$ cat src/rtl/demosaic_pkg.sv
// Shared definitions for the demosaic/remosaic family: CFA phase encoding,
// default sample width and the Bayer channel-select helper.
package demosaic_pkg;

  localparam int DW_DEFAULT = 10;

  typedef enum logic [1:0] {
    CFA_RGGB = 2'd0,
    CFA_GRBG = 2'd1,
    CFA_GBRG = 2'd2,
    CFA_BGGR = 2'd3
  } cfa_phase_e;

  typedef enum logic [1:0] {
    CH_R = 2'd0,
    CH_G = 2'd1,
    CH_B = 2'd2
  } chan_e;

  // Phase bit 0 flips the column parity, bit 1 flips the row parity.
  function automatic chan_e chan_sel(input logic col0, input logic row0,
                                     input logic [1:0] phase);
    logic pc;
    logic pr;
    pc = col0 ^ phase[0];
    pr = row0 ^ phase[1];
    if (!pc && !pr) return CH_R;
    if (pc && pr)   return CH_B;
    return CH_G;
  endfunction

endpackage

$ cat src/rtl/bayer_pos_counter.sv
// Column/row tracker for the remosaic stream: sof realignment, frame wrap,
// frame_done pulse and sticky sof/eol consistency errors.
module bayer_pos_counter
  import demosaic_pkg::*;
#(
  parameter int IMG_W = 640,
  parameter int IMG_H = 480
) (
  input  logic clk,
  input  logic rst,
  input  logic beat_i,
  input  logic sof_i,
  input  logic eol_i,
  input  logic err_clr_i,
  output logic col0_o,
  output logic row0_o,
  output logic is_origin_o,
  output logic is_eol_o,
  output logic frame_done_o,
  output logic err_sof_o,
  output logic err_eol_o
);

  localparam int CW = $clog2(IMG_W);
  localparam int RW = $clog2(IMG_H);
  localparam logic [CW-1:0] COL_LAST = CW'(IMG_W - 1);
  localparam logic [RW-1:0] ROW_LAST = RW'(IMG_H - 1);

  logic [CW-1:0] col_q, col_d, col_use;
  logic [RW-1:0] row_q, row_d, row_use;
  logic          frame_done_q, frame_done_d;
  logic          err_sof_q, err_sof_d;
  logic          err_eol_q, err_eol_d;
  logic          at_origin;
  logic          is_eol;

  always_comb begin
    at_origin    = (col_q == '0) && (row_q == '0);
    col_use      = sof_i ? '0 : col_q;
    row_use      = sof_i ? '0 : row_q;
    is_eol       = (col_use == COL_LAST);
    col_d        = col_q;
    row_d        = row_q;
    frame_done_d = 1'b0;
    // Set wins over clear so an error in the clearing cycle is not lost.
    err_sof_d    = err_sof_q & ~err_clr_i;
    err_eol_d    = err_eol_q & ~err_clr_i;
    if (beat_i) begin
      if (is_eol) begin
        col_d = '0;
        if (row_use == ROW_LAST) begin
          row_d        = '0;
          frame_done_d = 1'b1;
        end else begin
          row_d = row_use + RW'(1);
        end
      end else begin
        col_d = col_use + CW'(1);
        row_d = row_use;
      end
      if (sof_i && !at_origin) err_sof_d = 1'b1;
      if (eol_i != is_eol)     err_eol_d = 1'b1;
    end
  end

  always_ff @(posedge clk or posedge rst) begin
    if (rst) begin
      col_q        <= '0;
      row_q        <= '0;
      frame_done_q <= 1'b0;
      err_sof_q    <= 1'b0;
      err_eol_q    <= 1'b0;
    end else begin
      col_q        <= col_d;
      row_q        <= row_d;
      frame_done_q <= frame_done_d;
      err_sof_q    <= err_sof_d;
      err_eol_q    <= err_eol_d;
    end
  end

  assign col0_o       = col_use[0];
  assign row0_o       = row_use[0];
  assign is_origin_o  = (col_use == '0) && (row_use == '0);
  assign is_eol_o     = is_eol;
  assign frame_done_o = frame_done_q;
  assign err_sof_o    = err_sof_q;
  assign err_eol_o    = err_eol_q;

endmodule

$ cat src/rtl/bayer_remosaic_stream.sv
// RGB to single-channel Bayer remosaic with regenerated sof/eol sideband
// and a one-deep valid/ready output register.
module bayer_remosaic_stream
  import demosaic_pkg::*;
#(
  parameter int DW        = DW_DEFAULT,
  parameter int IMG_W     = 640,
  parameter int IMG_H     = 480,
  parameter int CFA_PHASE = CFA_RGGB
) (
  input  logic          clk,
  input  logic          rst,
  input  logic          s_valid,
  output logic          s_ready,
  input  logic [DW-1:0] s_r,
  input  logic [DW-1:0] s_g,
  input  logic [DW-1:0] s_b,
  input  logic          s_sof,
  input  logic          s_eol,
  output logic          m_valid,
  input  logic          m_ready,
  output logic [DW-1:0] m_data,
  output logic          m_sof,
  output logic          m_eol,
  output logic          frame_done,
  output logic          err_sof,
  output logic          err_eol,
  input  logic          err_clr
);

  localparam logic [1:0] PHASE = 2'(CFA_PHASE);

  logic          beat;
  logic          col0, row0, is_origin, is_eol;
  chan_e         ch;
  logic [DW-1:0] pix;
  logic          m_valid_q, m_valid_d;
  logic [DW-1:0] m_data_q, m_data_d;
  logic          m_sof_q, m_sof_d;
  logic          m_eol_q, m_eol_d;

  assign s_ready = !m_valid_q || m_ready;
  assign beat    = s_valid && s_ready;

  bayer_pos_counter #(
    .IMG_W(IMG_W),
    .IMG_H(IMG_H)
  ) u_pos (
    .clk         (clk),
    .rst         (rst),
    .beat_i      (beat),
    .sof_i       (s_sof),
    .eol_i       (s_eol),
    .err_clr_i   (err_clr),
    .col0_o      (col0),
    .row0_o      (row0),
    .is_origin_o (is_origin),
    .is_eol_o    (is_eol),
    .frame_done_o(frame_done),
    .err_sof_o   (err_sof),
    .err_eol_o   (err_eol)
  );

  always_comb begin
    ch = chan_sel(col0, row0, PHASE);
    case (ch)
      CH_R:    pix = s_r;
      CH_G:    pix = s_g;
      default: pix = s_b;
    endcase
  end

  always_comb begin
    m_valid_d = m_valid_q;
    m_data_d  = m_data_q;
    m_sof_d   = m_sof_q;
    m_eol_d   = m_eol_q;
    if (beat) begin
      m_valid_d = 1'b1;
      m_data_d  = pix;
      m_sof_d   = is_origin;
      m_eol_d   = is_eol;
    end else if (m_ready) begin
      m_valid_d = 1'b0;
    end
  end

  always_ff @(posedge clk or posedge rst) begin
    if (rst) begin
      m_valid_q <= 1'b0;
      m_data_q  <= '0;
      m_sof_q   <= 1'b0;
      m_eol_q   <= 1'b0;
    end else begin
      m_valid_q <= m_valid_d;
      m_data_q  <= m_data_d;
      m_sof_q   <= m_sof_d;
      m_eol_q   <= m_eol_d;
    end
  end

  assign m_valid = m_valid_q;
  assign m_data  = m_data_q;
  assign m_sof   = m_sof_q;
  assign m_eol   = m_eol_q;

endmodule

$ cat config.mk
export PLATFORM = ihp-sg13g2
export DESIGN_NAME = bayer_remosaic_stream
export DESIGN_NICKNAME = d
export VERILOG_FILES = /design/src/rtl/demosaic_pkg.sv /design/src/rtl/bayer_pos_counter.sv /design/src/rtl/bayer_remosaic_stream.sv
export SDC_FILE = /design/constraint.sdc
export NUM_CORES = 1
export LEC_CHECK = 0
export BUFFER_PORTS_ARGS = -buffer_cell sg13g2_buf_2
export CAP_MARGIN = 20
export CORE_UTILIZATION = 40
export CTS_CLUSTER_SIZE = 7
export DETAILED_ROUTE_END_ITERATION = 7
export PLACE_DENSITY = 0.72
export RECOVER_POWER = 25
export SETUP_SLACK_MARGIN = 0.5
export SLEW_MARGIN = 25
export SYNTH_ARGS = -nofsm -noshare
export SYNTH_HDL_FRONTEND = slang
export SYNTH_SLANG_ARGS = --single-unit
$ cat constraint.sdc
create_clock -name clk -period 2.3 [get_ports clk]
set_clock_uncertainty 0.1 [all_clocks]
set_input_delay 0.46 -clock clk [delete_from_list [all_inputs] [get_ports clk]]
set_output_delay 0.46 -clock clk [all_outputs]
set_load 0.01 [all_outputs]
# Yosys cells after proc, flatten, opt, wreduce, memory -nomap -nowiden
# Index checks and enable logic that the tools add are counted.
[op_classes]
addsub = 2
eq_ne = 4
n_mux = 22
bitwise = 3
n_reduce_logical = 17
[op_table]
columns = ["cell", "n"]
rows = [
  ["$mux W9", 3],
  ["$logic_not A10 Y1", 2],
  ["$mux W10", 2],
  ["$pmux W10 S2", 1],
  ["$logic_not A9 Y1", 2],
  ["$mux W1", 12],
  ["$add A10 B1 Y10 const B", 1],
  ["$eq A10 B10 Y1 const B", 1],
  ["$add A9 B1 Y9 const B", 1],
  ["$eq A9 B9 Y1 const B", 1],
  ["$mux W2", 4],
  ["$logic_and A1 B1 Y1", 6],
  ["$logic_not A1 Y1", 4],
  ["$and A1 B1 Y1", 2],
  ["$eq A2 B1 Y1 const B", 1],
  ["$logic_not A2 Y1", 1],
  ["$reduce_bool A2 Y1", 1],
  ["$logic_or A1 B1 Y1", 1],
  ["$ne A1 B1 Y1", 1],
  ["$not A1 Y1", 1],
]
[word_totals]
regBits = 35

# Depth between registers and ports, before layout
[depth]
word_depth = 9
ltp_mapped = 7
ltp_nobuf = 6

# By module
# Synthesis repeated with hierarchy kept, for this count alone.
[hier_totals]
cells_unflattened = 223
area_unflattened_um2 = 3586.1
[modules_own_cells]
columns = ["module", "n_inst", "cells_each", "area_per_inst_um2", "seq_area_each_um2"]
rows = [
  ["bayer_pos_counter", 1, 165, 2442.0, 1077.8],
  ["bayer_remosaic_stream", 1, 58, 1144.1, 636.9],
]

# Least setup slack after synthesis
# Ideal clock, no wire load.
[synth_path]
path_kind = "input port to flip-flop"
start = "in s_sof"
end = "reg u_pos.row_q[3]"
setup_time_ns = 0.123
t_arrival_ns = 1.200
path_slack_ns = 0.877
cell_stages = 6
path_buffers = 1
cell_sequence = "nand2b_1 -> nor4_2 -> buf_8 -> nand4_1 -> mux2_1 -> o21ai_1"
[synth_via]
elab_chain_cells = 4
[synth_lines]
columns = ["element", "line", "text"]
rows = [
  ["start: declaration", "bayer_remosaic_stream.sv:18", "input logic s_sof,"],
  ["$mux W9", "bayer_pos_counter.sv:40", "row_use = sof_i ? '0 : row_q;"],
  ["$add A9 B1 Y9 or $eq A9 B9 Y1 (tied branches)", "bayer_pos_counter.sv:55, bayer_pos_counter.sv:51", ""],
  ["$mux W9", "bayer_pos_counter.sv:51", "if (row_use == ROW_LAST) begin"],
  ["$mux W9 *", "bayer_pos_counter.sv:49", "if (is_eol) begin"],
  ["end signal: assignment", "bayer_pos_counter.sv:75", "row_q <= row_d;"],
  ["end: declaration", "bayer_pos_counter.sv:30", "logic [RW-1:0] row_q, row_d, row_use;"],
]
# Mark *: on every way between the ends. The rest lies on a longest branch, timed or not.
# A chain may end at the register's enable or synchronous reset.

# Final worst setup path
[layout_path]
start = "reg u_pos.col_q[1]"
end = "reg u_pos.row_q[3]"
[layout_via]
elab_chain_cells = 3
[layout_lines]
columns = ["element", "line", "text"]
rows = [
  ["start: declaration", "bayer_pos_counter.sv:29", "logic [CW-1:0] col_q, col_d, col_use;"],
  ["start signal: assignment", "bayer_pos_counter.sv:74", "col_q <= col_d;"],
  ["$mux W10", "bayer_pos_counter.sv:39", "col_use = sof_i ? '0 : col_q;"],
  ["$eq A10 B10 Y1", "bayer_pos_counter.sv:41", "is_eol = (col_use == COL_LAST);"],
  ["$mux W9", "bayer_pos_counter.sv:49", ""],
]
# No other way between the ends.

==> summary.txt <==
Setup path
  • Worst Path Arrival: 1500 ps
  • CP Buf/Inv Count: 1
  • Crit path cell chain: nand3_1 > nor4_2 > buf_1 > nand4_1 > mux2_1 > o21ai_1
  • Setup crit start kind: flip-flop
  • Crit-path max cell delay: approximately 270 ps
  • CP Max Fanout: 8
  • CP endpoint kind: flip-flop
  • CP max stage cell: nor4_2
  • Critical path class: flip-flop to flip-flop
  • Critical Path RT: around 2300 ps
  • Delay-heaviest family, CP: simple AND/OR/NAND/NOR gates

Drt
  • DR WL Metal3: between 2000 and 3000 microns
  • Drt initial violations: approximately 120
  • DR vias: between 1,500 and 2,000
  • Vias per Instance: between 6 and 7
  • Metal2 wire length: between 4000 and 5000 microns
  • Antenna-violating nets left: 0
  • Drt wl/cell: between 20 and 25 microns
  • DRT Wirelength: roughly 7400 microns
  • DRT Pass-1 Iters: 4
  • Post-route DRC violation count: 0
  • Metal4 WL: about 170 microns

Finish
  • P&R area growth vs syn: 17.7%
  • # diodes: 0
  • Post-layout util: about half
  • Fill count: ~570
  • Nets: approximately 370
  • Proportion of layout cells with a drive suffix above 1: 19.3%

Clock tree
  • Worst-path clk slew: 50 ps
  • Worst skew pair latency: about 230 ps
  • CTS root buf: buf_4
  • CTS max path bufs: 2
  • Post-CTS setup buffer count: 0
  • Hold-fix buffers, CTS: 0
  • Resized cells post-CTS: 0
  • Total CTS buffers: 9
  • CTS tree: done
  • CTS Sinks: 35
  • H-tree depth: 3

STA
  • Tcrit/Tclk final: 65.1%
  • Unrepaired setup endpoints after global routing: false
  • Hold Slack: roughly 180 ps
  • Tmin final: about 1500 ps
  • Hold Fails Final Rpt: 0
  • Sum Neg Setup Slack: 0 ps
  • Max-fanout violation count: 0
  • Slew Viols, Final: 0
  • Max Freq: ~670 MHz
  • Worst Tran Pin Value: between 300 and 400 ps
  • Setup violators final: 0
  • Rel. slew slack: approximately 85%

Synthesis
  • Synth top area share: between 40% and 50%
  • Seq/Total Area, Yosys: 45.0%
  • Cells after synthesis: between 200 and 300
  • Area leader, netlist: dfrbpq_1
  • Ranking of synthesized cells by area: dfrbpq_1 45%, o21ai_1 9.5%, mux2_1 5.7%, nand2_1 5.1%, a21oi_1 4.3%
  • Syn Nets: between 200 and 300
  • Yosys warns: 1
  • Average size of a mapped cell: about 15 sq um
  • Synth Cell Area: about 0.0038 sq mm
  • Yosys reg bits: 35
  • Yosys cell types: 26

Floorplan
  • Starting Density: roughly two fifths
  • Ports: 54
  • Die area: about 0.018 sq mm
  • Tap Cells: 0
  • Rows: 25
  • Die Width: 133 microns
  • Die Ht: 133 microns
  • Core area: 0.00916 sq mm

Global route
  • Number of global-route vias before repair: 1,980
  • Total grt overflow: 0
  • Initial antenna violation count: 0
  • First-pass GRT wire length: about 12,000 microns
  • Largest net degree at the start of global routing: 9
  • Total GRT Usage: between 6 and 7%

Power and ir drop
  • Logic gate share of total power: approximately an eighth
  • LEAKAGE: ~300 nW
  • Clock network power share: a little over a fifth
  • Internal power: 1.11 mW
  • Pwr Density: about 300 mW/mm^2
  • Worst VDD drop: ~0.0029 V
  • Tot Pwr: between 1 and 1.5 mW
  • Switching power: between 0.2 and 0.3 mW
  • Switching share of power: 19.3%
  • Sequential Power Share: between 60% and 70%

Run
  • Max-cap viol count: 0

Min path
  • Hold Crit Class: flip-flop to flip-flop

Status
  • Outcome: complete, no violations

Placement
  • DP HPWL: approximately 5900 microns
  • IO buf count: 53
  • Placer Congestion: 0.499
==> worst register-to-register path, stage by stage, from the launching register on <==
cell and delay, ps:
dfrbpq_1 260, nand3_1 180, nor4_2 280, buf_1 220, nand4_1 150, mux2_1 160, o21ai_1 40
==> per-layer routing <==
layer,GRT usage (%),up-vias,part of all wire [%]
Metal5,0,-,0
Metal4,0,0,2.2
Metal3,8.60,44,40
Metal2,16.5,868,58
Metal1,-,1084,-
==> cell usage in the layout, fill, tap and decap left out <==
master	Yosys	routed
nand2b_1	6	6
nor2b_1	9	9
nand2_1	27	27
and3_1	5	5
a21o_1	2	2
buf_2	3	53
nor3_1	3	3
nand4_1	4	4
xor2_1	1	1
nor4_1	7	7
nor2_1	21	21
buf_1	11	25
a22oi_1	13	13
buf_4	1	9
and2_1	8	8
and4_1	2	2
mux2_1	12	12
nor2_2	1	1
nand3_1	12	12
nor4_2	1	1
a21oi_1	18	18
o21ai_1	40	40
or4_1	2	2
inv_1	10	15
dfrbpq_1	35	35
==> synth_stat cells <==
cell type and number:
o21ai_1 40, dfrbpq_1 35, nand2_1 27, nor2_1 21, a21oi_1 18, a22oi_1 13, mux2_1 12, nand3_1 12
buf_1 11, inv_1 10, nor2b_1 9, and2_1 8, nor4_1 7, nand2b_1 6, and3_1 5, nand4_1 4
buf_2 3, nor3_1 3, a21o_1 2, and4_1 2, or4_1 2, buf_4 1, buf_8 1, nor2_2 1
nor4_2 1, xor2_1 1
==> final cells by class <==
cell class	instances	area [sq um]	share of cell area, %
clock buffer	9	131	2.91
clock inverter	5	27.2	0.607
inverter	10	54.4	1.21
multi-input combinational	194	1890	42.2
sequential	35	1710	38.3
timing repair buffer	78	662	14.8
==> final timing paths <==
kind / startpoint / slack, ps / end / cells after the start
min in group asynchronous: rst / 500 / u_pos.col_q[0] / 2
max in group asynchronous: rst / 1160 / u_pos.frame_done_o / 4
worst min register to register: m_data[5] / 180 / m_data[5] / 2
worst max register to register: u_pos.col_q[1] / 800 / u_pos.row_q[3] / 6
worst min-delay path: m_data[5] / 180 / m_data[5] / 2
worst max-delay path: u_pos.col_q[1] / 800 / u_pos.row_q[3] / 6
==> power by group through the flow <==
stage	clock, mW	combinational (mW)	sequential (mW)
2_1_floorplan	0	0.0899	0.920
3_3_place_gp	0	0.170	0.919
3_5_place_dp	0	0.174	0.920
4_1_cts	0.306	0.174	0.910
5_1_grt	0.333	0.193	0.914
6_report	0.297	0.172	0.910
==> through the flow <==
stage          area, sq um  setup WS (ps)  cells
2_1_floorplan         3810            877    255
3_3_place_gp          4320            649    317
3_5_place_dp          4320            585    317
4_1_cts               4480            798    331
5_1_grt               4480            691    331
6_report              4480            804    331
==> sequential cells by signal, indices dropped and copies added, names as in the netlist <==
register            cells
m_sof                   1
m_data                 10
m_eol                   1
u_pos.frame_done_o      1
u_pos.err_sof_o         1
u_pos.row_q             9
u_pos.col_q            10
u_pos.err_eol_o         1
m_valid                 1
==> cell families (layout without fill, tap and decap cells) <==
kind of cell	Yosys count	after routing	share of synthesized area (%)
AOI/OAI and AO/OA	73	73	18.2
xor gates and xnor gates	1	1	0.381
buffers and inverters	26	102	5.24
DFF	35	35	45.0
muxes	12	12	5.72
and+or+nand+nor	108	108	25.4
Note: power is estimated with default switching activity, not from simulation.
